`config.mk`:
```
export PLATFORM = asap7
export DESIGN_NAME = recv
export DESIGN_NICKNAME = d
export VERILOG_FILES = /design/src/rtl/recv.sv
export SDC_FILE = /design/constraint.sdc
export NUM_CORES = 1
export LEC_CHECK = 0
export ABC_AREA = 1
export BUFFER_PORTS_ARGS = -buffer_cell BUFx2_ASAP7_75t_R
export CAP_MARGIN = 25
export CORE_MARGIN = 1.5
export CORE_UTILIZATION = 35
export CORNER = WC
export CTS_CLUSTER_SIZE = 10
export DETAILED_ROUTE_END_ITERATION = 12
export SKIP_LAST_GASP = 1
export SYNTH_ARGS = -nofsm -noshare
export SYNTH_HDL_FRONTEND = slang
export SYNTH_SLANG_ARGS = --single-unit
```
`constraint.sdc`:
```
# times in ps, capacitances in fF
create_clock -name clk -period 520 [get_ports clk]
set_input_delay 0 -clock clk [delete_from_list [all_inputs] [get_ports clk]]
set_output_delay 0 -clock clk [all_outputs]
set_load 5 [all_outputs]
```
`src/rtl/recv.sv`:
```
// recv: 8N1 UART receiver with 2-FF sync, mid-bit sampling, RI/FE/OE flags.
// Optional UART_RX_MAJORITY_EN selects 2-of-3 majority sampling of RXD.
module recv #(
  parameter int DIV  = 5208,
  parameter int HALF = DIV / 2
) (
  input  logic       clk,
  input  logic       rst_n,
  input  logic       RXD,
  input  logic       RD,
  output logic [7:0] Dataout,
  output logic       RI,
  output logic       FE,
  output logic       OE,
  output logic       BUSY
);

  typedef enum logic [1:0] {
    IDLE,
    START,
    DATA,
    STOP
  } state_t;

  localparam logic [15:0] DIV_M1  = 16'(DIV - 1);
  localparam logic [15:0] HALF_M1 = 16'(HALF - 1);

  state_t      state, state_nx;
  logic        s1, s2, prev;
  logic [15:0] cnt, cnt_nx;
  logic [2:0]  idx, idx_nx;
  logic [7:0]  sh, sh_nx;
  logic        smp;
  logic        frame_ok, frame_bad;

  always_ff @(posedge clk or negedge rst_n) begin
    if (!rst_n) begin
      s1   <= 1'b1;
      s2   <= 1'b1;
      prev <= 1'b1;
    end else begin
      s1   <= RXD;
      s2   <= s1;
      prev <= s2;
    end
  end

`ifdef UART_RX_MAJORITY_EN
  // hist plus the current s2 form the 3-sample window
  logic [1:0] hist;

  always_ff @(posedge clk or negedge rst_n) begin
    if (!rst_n) hist <= 2'b11;
    else        hist <= {hist[0], s2};
  end

  assign smp = (s2 & hist[0]) | (s2 & hist[1]) | (hist[0] & hist[1]);
`else
  assign smp = s2;
`endif

  always_comb begin
    state_nx  = state;
    cnt_nx    = cnt;
    idx_nx    = idx;
    sh_nx     = sh;
    frame_ok  = 1'b0;
    frame_bad = 1'b0;
    unique case (state)
      IDLE: begin
        if (!s2 && prev) begin
          state_nx = START;
          cnt_nx   = '0;
        end
      end
      START: begin
        if (cnt == HALF_M1) begin
          if (!smp) begin
            state_nx = DATA;
            cnt_nx   = '0;
            idx_nx   = '0;
          end else begin
            state_nx = IDLE;
          end
        end else begin
          cnt_nx = cnt + 16'd1;
        end
      end
      DATA: begin
        if (cnt == DIV_M1) begin
          sh_nx  = {smp, sh[7:1]};
          cnt_nx = '0;
          if (idx == 3'd7) state_nx = STOP;
          else             idx_nx   = idx + 3'd1;
        end else begin
          cnt_nx = cnt + 16'd1;
        end
      end
      STOP: begin
        if (cnt == DIV_M1) begin
          frame_ok  = smp;
          frame_bad = ~smp;
          state_nx  = IDLE;
        end else begin
          cnt_nx = cnt + 16'd1;
        end
      end
      default: state_nx = IDLE;
    endcase
  end

  always_ff @(posedge clk or negedge rst_n) begin
    if (!rst_n) begin
      state <= IDLE;
      cnt   <= '0;
      idx   <= '0;
      sh    <= '0;
    end else begin
      state <= state_nx;
      cnt   <= cnt_nx;
      idx   <= idx_nx;
      sh    <= sh_nx;
    end
  end

  // a new frame beats a same-cycle RD; OE looks at RI before this cycle
  always_ff @(posedge clk or negedge rst_n) begin
    if (!rst_n) begin
      Dataout <= '0;
      RI      <= 1'b0;
      FE      <= 1'b0;
      OE      <= 1'b0;
    end else begin
      FE <= frame_bad;
      if (frame_ok) Dataout <= sh;
      if (frame_ok)  RI <= 1'b1;
      else if (RD)   RI <= 1'b0;
      if (frame_ok && RI) OE <= 1'b1;
      else if (RD)        OE <= 1'b0;
    end
  end

  assign BUSY = (state != IDLE);

endmodule

```
Yosys cells after proc, flatten, opt, wreduce, memory -nomap -nowiden
Cells that the tools add are included.
{ "op_classes": {"n_mux": 25, "n_lt_le_gt_ge": 0, "n_reduce_logical": 12, "n_mul": 0, "n_div": 0, "addsub": 2, "bitwise": 1, "eq_ne": 15, "shift": 0} }
{ "op_table": {"columns": ["cell", "n"], "rows": [
  ["$mux W16", 5],
  ["$pmux W16 S4", 1],
  ["$add A16 B1 Y16 const B", 1],
  ["$eq A16 B12 Y1 const B", 1],
  ["$eq A16 B13 Y1 const B", 1],
  ["$ne A2 B2 Y1 const B", 8],
  ["$mux W2", 6],
  ["$mux W3", 4],
  ["$reduce_and A5 Y1", 2],
  ["$pmux W2 S4", 1],
  ["$reduce_bool A2 Y1", 4],
  ["$mux W1", 7],
  ["$pmux W3 S2", 1],
  ["$eq A2 B2 Y1 const B", 2],
  ["$add A3 B1 Y3 const B", 1],
  ["$eq A3 B3 Y1 const B", 1],
  ["$ne A3 B3 Y1 const B", 1],
  ["$reduce_and A3 Y1", 1],
  ["$eq A2 B1 Y1 const B", 1],
  ["$logic_and A1 B1 Y1", 2],
  ["$logic_not A2 Y1", 1],
  ["$reduce_and A2 Y1", 1],
  ["$logic_not A1 Y1", 1],
  ["$not A1 Y1", 1]
]} }
{ "word_totals": {"mem_bits_rw": 0, "n_memories": 0, "latchBits": 0, "ff_bits": 43, "out_inout_bits": 12, "romBits": 0} }

Longest topological paths before layout
Gate-level depths: netlist of the first run.
{ "depth": {"word_depth": 5, "mapped_depth": 10} }

Worst setup path before layout of the first run
Ideal clock, no wire load.
{ "synth_path": {"path_kind": "reg-to-reg", "start": "register cnt[0]", "end": "register cnt[0]", "period_less_slack_ps": 459.0, "setup_slack_ps": 61.0, "stages_incl_launch_ff": 10, "t_required_ps": 479.6, "t_arrival_ps": 418.6, "path_cell_list": "DFFASRHQNx1 > NOR2x2 > INVx4 > NOR2x2 > INVx3 > NOR2x2 > NAND2x2 > OAI21x1 > NOR2x2 > OAI21x1"} }
{ "synth_between": {"elab_chain_len": 3, "word_cells_on_any_way": 10} }
{ "synth_lines": {"columns": ["item", "line_no", "text"], "rows": [
  ["start, declared", "30", "logic [15:0] cnt, cnt_nx;"],
  ["start signal, assigned", "120", "cnt <= cnt_nx;"],
  ["$add A16 B1 Y16 (tied with other cells)", "86, 96, 105", null],
  ["$mux W16 (tied with other cells)", "100", "if (cnt == DIV_M1) begin"],
  ["$pmux W16 S4 / $reduce_and A3 Y1 (equally long branches)", null, null]
]} }
Parallel ways exist; a longest one is shown, timed or not. The select of a mux whose other input is x is not followed.
A chain may end at the register's enable or synchronous reset.

Worst setup path after layout of the first run
{ "layout_path": {"start": "register cnt[14]", "end": "register sh[4]"} }
{ "layout_between": {"elab_chain_len": 2} }
{ "layout_lines": {"columns": ["item", "line_no", "text"], "rows": [
  ["$eq A16 B13 Y1", "90", "if (cnt == DIV_M1) begin"],
  ["$reduce_and A2 Y1 (no source line)", null, null],
  ["end signal, assigned", "122", "sh <= sh_nx;"],
  ["end, declared", "32", "logic [7:0] sh, sh_nx;"]
]} }
Every way passes these cells.

==> results of run 1 <==
## critical path: stages (launching register included)
cell and delay [ps]:
DFFASRHQNx1 131, NAND2x2 27, NOR2x2 31, NAND2x2 24, NOR2x2 20, NAND2x2 21
NOR2x1 94, BUFx2 65, OA21x2 33
## final cells by class
type                    count  area (sq um)
clock buffers               6        0.6853
clock inverters             2        0.1895
fillers                   637         68.86
inverters                  55         2.566
multi-input cells         218         23.49
flip-flops and latches     43         16.30
well taps                  80         2.333
tie cells                  43         1.881
repair buffers             52         3.835
## state kept, by name, summed over array words and instances, names as in the netlist, 2 cells and up
| register | cells |
|---|---|
| cnt | 16 |
| Dataout | 8 |
| sh | 8 |
| idx | 3 |
| state | 2 |
## metrics by stage
step | util | hold WS [ps] | power [mW]
detailed placement | 0.4117 | 7.375 | 0.1630
global placement | 0.4117 | 7.034 | 0.1630
CTS | 0.4268 | 3.338 | 0.2120
global route | 0.4268 | 4.059 | 0.2201
finish | 0.4268 | 6.213 | 0.2101
floorplan | - | -42.84 | 0.1485
## layout by cell type (no fill, tap or decap), types with 5 or more instances in the layout
cell	synthesis	layout
AND2x2	5	5
AOI21x1	6	6
BUFx2	2	49
BUFx4	0	5
DFFASRHQNx1	43	43
INVx1	48	48
NAND2x1	75	75
NAND3x1	14	14
NOR2x1	27	27
NOR2x2	5	5
OA21x2	9	9
OAI21x1	43	43
TIEHIx1	1	43
XOR2x2	9	9
## report_power, final
part           switching (mW)  leakage [nW]  internal (mW)
logic                  0.0647           425         0.0336
clock network          0.0276          14.7         0.0205
registers             0.00763          81.5         0.0555
total                  0.0999           522          0.110
## cell families after synthesis
family,share of synthesized area
flip-flops,0.3747
AND/OR/NAND/NOR,0.3465
AO/OA/AOI/OAI,0.1565
XOR/XNOR,0.03686
buffers and inverters,0.08445
other,0.001005
## how the worst max path moves through the flow
stage,to,slack [ps],cells past startpoint
after floorplan,cnt[0],61,9
after global placement,sh[5],51,8
after detailed placement,sh[4],47,8
after CTS,sh[4],42,8
after global routing,sh[4],22,8
final,sh[4],45,8
## cell usage after synthesis
cell type    count  area (sq um)
NAND2x1         75         6.561
INVx1           48         2.100
DFFASRHQNx1     43         16.30
OAI21x1         43         5.016
NOR2x1          27         2.362
NAND3x1         14         2.245
OA21x2           9        0.9185
XOR2x2           9         1.443
AOI21x1          6        0.6998
AND2x2           5        0.4374
NOR2x2           5        0.7290
AND3x1           4        0.3499
AND4x1           4        0.4082
BUFx6f           4        0.5832
INVx2            4        0.2333
NAND2x2          4        0.5832
NOR3x1           4        0.6415
BUFx3            3        0.2624
AO21x1           2        0.1750
BUFx2            2        0.1458
INVx3            2        0.1458
OR3x1            2        0.1750
OR4x1            2        0.2041
BUFx4f           1        0.1166
INVx4            1       0.08748
NOR3x2           1        0.2916
OR2x2            1       0.08748
TIEHIx1          1       0.04374
XNOR2x2          1        0.1604
## metal layers
layer  wire, um  GRT usage  share of wire  vias up
M2          319     0.1160           0.41     1625
M4           30    0.01082          0.039       22
M3          406     0.1092           0.52       85
M5           19    0.01493          0.025        0
M7            0          0              0        -
M1            -          -              -     1150
M6            0          0              0        0
## repair_timing
action,in CTS,in global routing
hold buffers,13,0
hold endpoints to repair,34,0
setup buffers,0,0
==> key figures, run 1 <==
Floorplanning
  – IO Count: 16
  – CORE AREA: between 100 and 150 sq um
  – Die X: 14.15 um
  – Starting Density: 0.3621
  – Die H: 14.15 um
  – Row cnt: 40
  – Die ar.: roughly 200 sq um

Flow run
  – Max-cap violation count: 0

Drt
  – Drt pass-1 iters: 2
  – DRC viols: 0
  – Vias: 2882
  – DRT iter0 DRCs: 34
  – WL final: 775 um
  – Vias per Instance: 5.776
  – DR WL/cell: roughly 1.6 um
  – ANT nets after route: 0

STA
  – Relative slew margins: 0.3869
  – Clock Skew: 4.794 ps
  – Slew at the pin closest to its max-slew limit: roughly 200 ps
  – Hold Fails Final Rpt: 0
  – Final Cycle Share: 0.9143
  – Total negative setup slack: 0 ps
  – Final worst slack: 44.54 ps
  – Slew Limit Fails: 0
  – Final min period: about 480 ps
  – Setup Viol. Count Final: 0
  – Max Fclk: around 2100 MHz
  – RSZ-0062 raised after global routing: false

Critical path
  – Crit Path Max Fanout: 15
  – R2R cell count: 8
  – Critical path launch point type: flop
  – R2R Path Start: cnt[14]
  – WP data arrival: between 500 and 600 ps
  – Worst setup path startpoint: cnt[14]
  – Setup slack, reg-to-reg: 45 ps
  – Crit. End Element: flop
  – FF-to-FF End: sh[4]
  – Crit Path Category: reg -> reg
  – Critical Path RT: 580 ps

Pwr
  – LEAKAGE: 521.7 nW
  – Peak supply drop: 1642 uV
  – Pwr/cell area: slightly above 4000 nW/um^2

Synthesis
  – Sequential area share after synthesis: 0.3747
  – FF+latch count, synth: 43
  – Synth Area per Inst: 0.1330 sq um
  – Synth cell types: 29
  – Synth Cell Area: roughly 44 sq um
  – Ys Warns: 1
  – Post-Synthesis Cells: approximately 330

Min path
  – Hold crit path type: in -> async

Finish
  – Share of cells above drive strength 1: 0.2434
  – Area grow syn2layout: 17.86%
  – Post-route cell area: 51.28 sq um
  – Nets: 422
  – Final std cells w/o fill: 499
  – Ant. Diodes: 0

Global routing
  – Gr ovfl total: 0
  – Number of global-route vias before repair: 2763
  – First-pass GRT wire length: about 1.3 mm
  – Total GRT Usage: 0.05175
  – Largest net degree at the start of global routing: 29

Clock tree
  – PostCTS Resize Cnt: 0
  – H-tree depth: 2
  – Inserted Clock Buffers: 5
  – CTS clk-pin slew, worst paths: 40 ps
  – CTS tree: built
  – CTS sink cnt: 43
  – Clock Root Buffer: BUFx4
  – Clock buffer depth: 2
  – Later-pin clock latency in the skew report: 84 ps

Place
  – PortBufs: 15
  – Routability Congestion: roughly 0.54
  – Placed inst area: 49.46 sq um
  – Placed wire-length estimate: 581.9 um
  – Dpl cells: 478
  – Setup Slack @ Placement: 46.59 ps

Run status
  – Status: completed
Power figures use the tool's default switching activity.
==> run 2: changes to the inputs <==
- PLACE_DENSITY: unset -> 0.63
==> run 2 against run 1 <==
Clock-buffer cell count decreased by 1. Highest routed layer unchanged. Critical path type unchanged. Worst setup slack got worse by 14 ps. Sequential cell count is the same. Routed wire length grew 1.7%. Critical endpoint is now sh[0]. Sequential share of layout area up 0.64 points. Global-route usage about the same. Maximum frequency shrank 3.0%. Power decreased by 2.4%. Via count is 1.5% lower.
==> key figures, run 2 (synthesis results as in run 1) <==
Critical path
  – Worst path bufs/invs: 0
  – Crit Path Max Fanout: 16
  – Crit-path cells: NAND2x2 -> NOR2x2 -> NAND2x2 -> NOR2x2 -> NAND2x2 -> NOR2x1 -> NAND2x1 -> OA21x2
  – Setup slack, reg-to-reg: 30 ps
  – Crit Path Category: reg -> reg
  – Critical path launch point type: flop
  – Most used cell, CP: NAND2x2
  – Critical Path RT: between 500 and 600 ps
  – WP data arrival: 547 ps
  – Biggest cell delay along the critical path: between 100 and 150 ps
  – Crit-path slowest cell: DFFASRHQNx1
  – Kind of cell adding the most delay to the critical path: simple AND/OR/NAND/NOR gates
  – Crit. End Element: flop

Clock tree
  – CTS tree: built
  – Clock buffer depth: 2
  – H-tree depth: 2
  – Clock Root Buffer: BUFx4
  – CTS clk-pin slew, worst paths: between 40 and 50 ps
  – Post-CTS Setup Repair Bufs: 0
  – PostCTS Resize Cnt: 0
  – Hold buffers post-CTS: 13
  – CTS sink cnt: 43
  – Inserted Clock Buffers: 5
  – Later-pin clock latency in the skew report: between 80 and 90 ps

Finish
  – Max reg flops: 16
  – Most common cell after layout, fill and taps aside: NAND2x1
  – Biggest regs: cnt x16, Dataout x8, sh x8
  – Biggest register: cnt
  – Ant. Diodes: 0
  – Most frequent cells in the layout: NAND2x1, INVx1, DFFASRHQNx1, TIEHIx1, OAI21x1
  – Post-route cell area: 50.27 sq um
  – Area grow syn2layout: 15.55%
  – Share of cells above drive strength 1: 0.2192
  – Nets: 409
  – Core Util, Final: 0.4184

Floorplanning
  – IO Count: 16
  – Row cnt: 40
  – Die H: 14.15 um
  – Die X: 14.15 um
  – Starting Density: 0.3621
  – CORE AREA: 120.1 sq um
  – Die ar.: ~200 sq um

Drt
  – DR top layer: M5
  – ANT nets after route: 0
  – DRC viols: 0
  – WL final: 788 um
  – Wl on M2: 324 um
  – DR WL M3: 404 um
  – Vias: between 2000 and 3000
  – M4 routed WL: 42 um
  – Vias per Instance: 5.842
  – DRT iter0 DRCs: 102
  – DR WL/cell: 1.621 um
  – Drt pass-1 iters: 4

Pwr
  – Pwr/cell area: 4080 nW/um^2
  – Power share of the clock group: 0.222
  – Reg power frac: 0.320
  – Peak supply drop: 1639 uV
  – Combinational power share: 0.458
  – Internal Dissipation: between 0.1 and 0.15 mW
  – Sw frac: 0.4936
  – Switching Power: between 0.1 and 0.15 mW
  – LEAKAGE: 499.9 nW

Global routing
  – Largest net degree at the start of global routing: 25
  – Gr ovfl total: 0
  – Number of global-route vias before repair: 2786
  – First-pass GRT wire length: between 1 and 1.5 mm
  – Total GRT Usage: 0.05154

Min path
  – Hold crit path type: in -> async

Place
  – Setup Slack @ Placement: 32.92 ps
  – Routability Congestion: 0.5444
  – Placed wire-length estimate: 568 um
  – PortBufs: 15
  – Placed inst area: 48.52 sq um

STA
  – Max Fclk: ~2000 MHz
  – Final min period: 489.9 ps
  – Final Cycle Share: 0.9422
  – Slew Limit Fails: 0
  – Hold Fails Final Rpt: 0
  – Total negative setup slack: 0 ps
  – Relative slew margins: 0.3578
  – Setup Viol. Count Final: 0
  – Final worst slack: 30.07 ps
  – Slew at the pin closest to its max-slew limit: around 210 ps
  – Clock Skew: roughly 6.3 ps
  – RSZ-0062 raised after global routing: false
  – Final hold slack: 6.653 ps

Run status
  – Status: completed

Flow run
  – Max-cap violation count: 0
run 2: worst paths after layout:
| check | from | endpoint | depth (start not counted) |
|---|---|---|---|
| worst max-delay path | cnt[13] | sh[0] | 8 |
| worst min-delay path | rst_n | prev | 5 |
| worst max register to register | cnt[13] | sh[0] | 8 |
| worst min register to register | s1 | s2 | 1 |
| max in group asynchronous | rst_n | sh[5] | 5 |
| min in group clk | RXD | s1 | 5 |
run 2: area by class of cell:
class	instances	area, sq um
fillers	658	69.87
tie cells	43	1.881
flip-flops and latches	43	16.30
clock buffers	5	0.5103
inverters	55	2.566
clock inverters	3	0.2916
multi-input cells	218	23.49
well taps	80	2.333
repair buffers	39	2.901
run 2: tightest hold or removal path, cell delays in order:
cell	delay, ps
BUFx2	19
BUFx2	23
BUFx2	23
BUFx2	30
BUFx2	41
run 2: power groups by stage:
stage               clock network, mW  registers (mW)  logic, mW
floorplan                           0          0.0646     0.0839
global placement                    0          0.0670     0.0928
detailed placement                  0          0.0672     0.0933
CTS                            0.0466          0.0656     0.0945
global route                   0.0484          0.0662     0.0992
finish                         0.0456          0.0656     0.0939
run 2: stage by stage:
stage / std cells / total power, mW
after CTS: 486 / 0.2067
after floorplan: 369 / 0.1485
after detailed placement: 465 / 0.1605
after global routing: 486 / 0.2139
final: 486 / 0.2051
after global placement: 465 / 0.1598
run 2: metal layers:
layer  up-vias  global-route usage
M1        1123                   -
M7           -                   0
M3          86              0.1078
M6           0                   0
M2        1610              0.1172
M4          20             0.01182
M5           0             0.01327
==> run 3: changes to the inputs <==
- CORE_UTILIZATION: 35 -> 45
- CTS_BUF_LIST: unset -> BUFx4_ASAP7_75t_R BUFx8_ASAP7_75t_R
- PLACE_DENSITY: 0.63 -> 0.74
==> run 3 against run 2 <==
Global-route usage rose by 0.55 points. Core utilization grew 12 points. Critical path depth stayed put.
==> key figures, run 3 (synthesis results as in run 1) <==
STA
  – Final Cycle Share: 0.9569
  – Hold Fails Final Rpt: 0
  – Relative slew margins: 0.3578
  – Total negative setup slack: 0 ps
  – Slew Limit Fails: 0
  – Max Fclk: 2010 MHz
  – Final min period: 497.6 ps
  – Slew at the pin closest to its max-slew limit: a little over 200 ps
  – RSZ-0062 raised after global routing: false
  – Setup Viol. Count Final: 0
  – Clock Skew: 6.813 ps

Critical path
  – Worst Setup EP: sh[5]
  – Critical path launch point type: flop
  – FF-to-FF End: sh[5]
  – R2R Path Start: cnt[13]
  – R2R cell count: 8
  – WP data arrival: ~560 ps
  – Setup slack, reg-to-reg: 22 ps
  – Crit Path Max Fanout: 16
  – Crit. End Element: flop
  – Worst setup path startpoint: cnt[13]
  – Crit Path Category: reg -> reg
  – Critical Path RT: slightly below 600 ps

Drt
  – Vias: 2881
  – DR WL/cell: 1.516 um
  – DRT iter0 DRCs: 46
  – Vias per Instance: roughly 6
  – ANT nets after route: 0
  – Drt pass-1 iters: 3
  – DRC viols: 0
  – WL final: 726 um

Place
  – Routability Congestion: about 0.55
  – PortBufs: 15
  – Placed wire-length estimate: about 550 um

Pwr
  – Peak supply drop: about 1500 uV
  – LEAKAGE: roughly 500 nW
  – Pwr/cell area: 4084 nW/um^2

Finish
  – Share of cells above drive strength 1: 0.2249
  – Area grow syn2layout: 15.28%
  – Most frequent cells in the layout: NAND2x1, INVx1, DFFASRHQNx1, TIEHIx1, OAI21x1
  – Nets: 412
  – Most common cell after layout, fill and taps aside: NAND2x1
  – Ant. Diodes: 0
  – Core Util, Final: 0.5430
  – Max reg flops: 16
  – Biggest regs: cnt x16, Dataout x8, sh x8
  – Biggest register: cnt

Floorplanning
  – Row cnt: 35
  – CORE AREA: 92.36 sq um
  – IO Count: 16
  – Die ar.: 164.7 sq um
  – Die H: 12.83 um
  – Die X: 12.83 um
  – Starting Density: 0.4710

Clock tree
  – Post-CTS Setup Repair Bufs: 0
  – Clock buffer depth: 2
  – Clock Root Buffer: BUFx4
  – H-tree depth: 2
  – CTS clk-pin slew, worst paths: 44 ps
  – Hold buffers post-CTS: 14
  – Inserted Clock Buffers: 5
  – PostCTS Resize Cnt: 0
  – CTS sink cnt: 43
  – CTS tree: built
  – Later-pin clock latency in the skew report: 85 ps

Flow run
  – Max-cap violation count: 0

Min path
  – Hold crit path type: in -> reg
  – Hold_sp: RXD

Global routing
  – Largest net degree at the start of global routing: 28
  – Gr ovfl total: 0
  – First-pass GRT wire length: roughly 1.2 mm
  – Total GRT Usage: 0.05704
  – Number of global-route vias before repair: approximately 2700

Run status
  – Status: completed
## run 3: changes by cell type in the layout (fill, tap and decap cells not counted), sizes merged
| cell | previous run | this run |
|---|---|---|
| BUF | 44 | 47 |
## run 3: worst min path at each step
stage,endpoint,slack (ps),depth (start not counted)
floorplan,prev,-43,0
finish,s1,13,5
global placement,s1,7,1
global route,s1,12,5
CTS,s1,12,5
detailed placement,s1,7,1
## run 3: worst max-delay path: stages, from the launching register on
cell	delay [ps]
DFFASRHQNx1	146
NAND2x2	43
NOR2x2	32
NAND2x2	35
NOR2x2	23
NAND2x2	25
NOR2x1	82
NAND2x1	43
OA21x2	39
## run 3: power by group
group | switching [mW] | internal, mW
clock network | 0.0284 | 0.0165
logic | 0.0634 | 0.0321
registers | 0.00842 | 0.0555
## run 3: layer usage
metal,global-route usage,wire [um]
M6,0,0
M3,0.1181,379
M4,0.009674,47
M2,0.1326,282
M7,0,0
M5,0.01616,17
## run 3: cell type report
| cell class | instances | area, sq um |
|---|---|---|
| Clock buffer | 5 | 0.5103 |
| Clock inverter | 3 | 0.2916 |
| Fill cell | 499 | 42.21 |
| Inverter | 55 | 2.566 |
| Multi-Input combinational cell | 218 | 23.49 |
| Sequential cell | 43 | 16.30 |
| Tap cell | 70 | 2.041 |
| Tie cell | 43 | 1.881 |
| Timing Repair Buffer | 42 | 3.076 |
## run 3: per-stage QoR
| stage | worst slack, ps | total power, mW | cells | area (sq um) | hold slack [ps] |
|---|---|---|---|---|---|
| after detailed placement | 23.46 | 0.1610 | 457 | 48.33 | 6.920 |
| after global routing | 3.817 | 0.2136 | 479 | 50.16 | 11.73 |
| final | 22.39 | 0.2048 | 479 | 50.16 | 13.27 |
| after global placement | 42.25 | 0.1601 | 457 | 48.33 | 6.897 |
| after CTS | 23.24 | 0.2064 | 479 | 50.16 | 11.98 |
| after floorplan | 61.04 | 0.1485 | 369 | 45.34 | -42.84 |
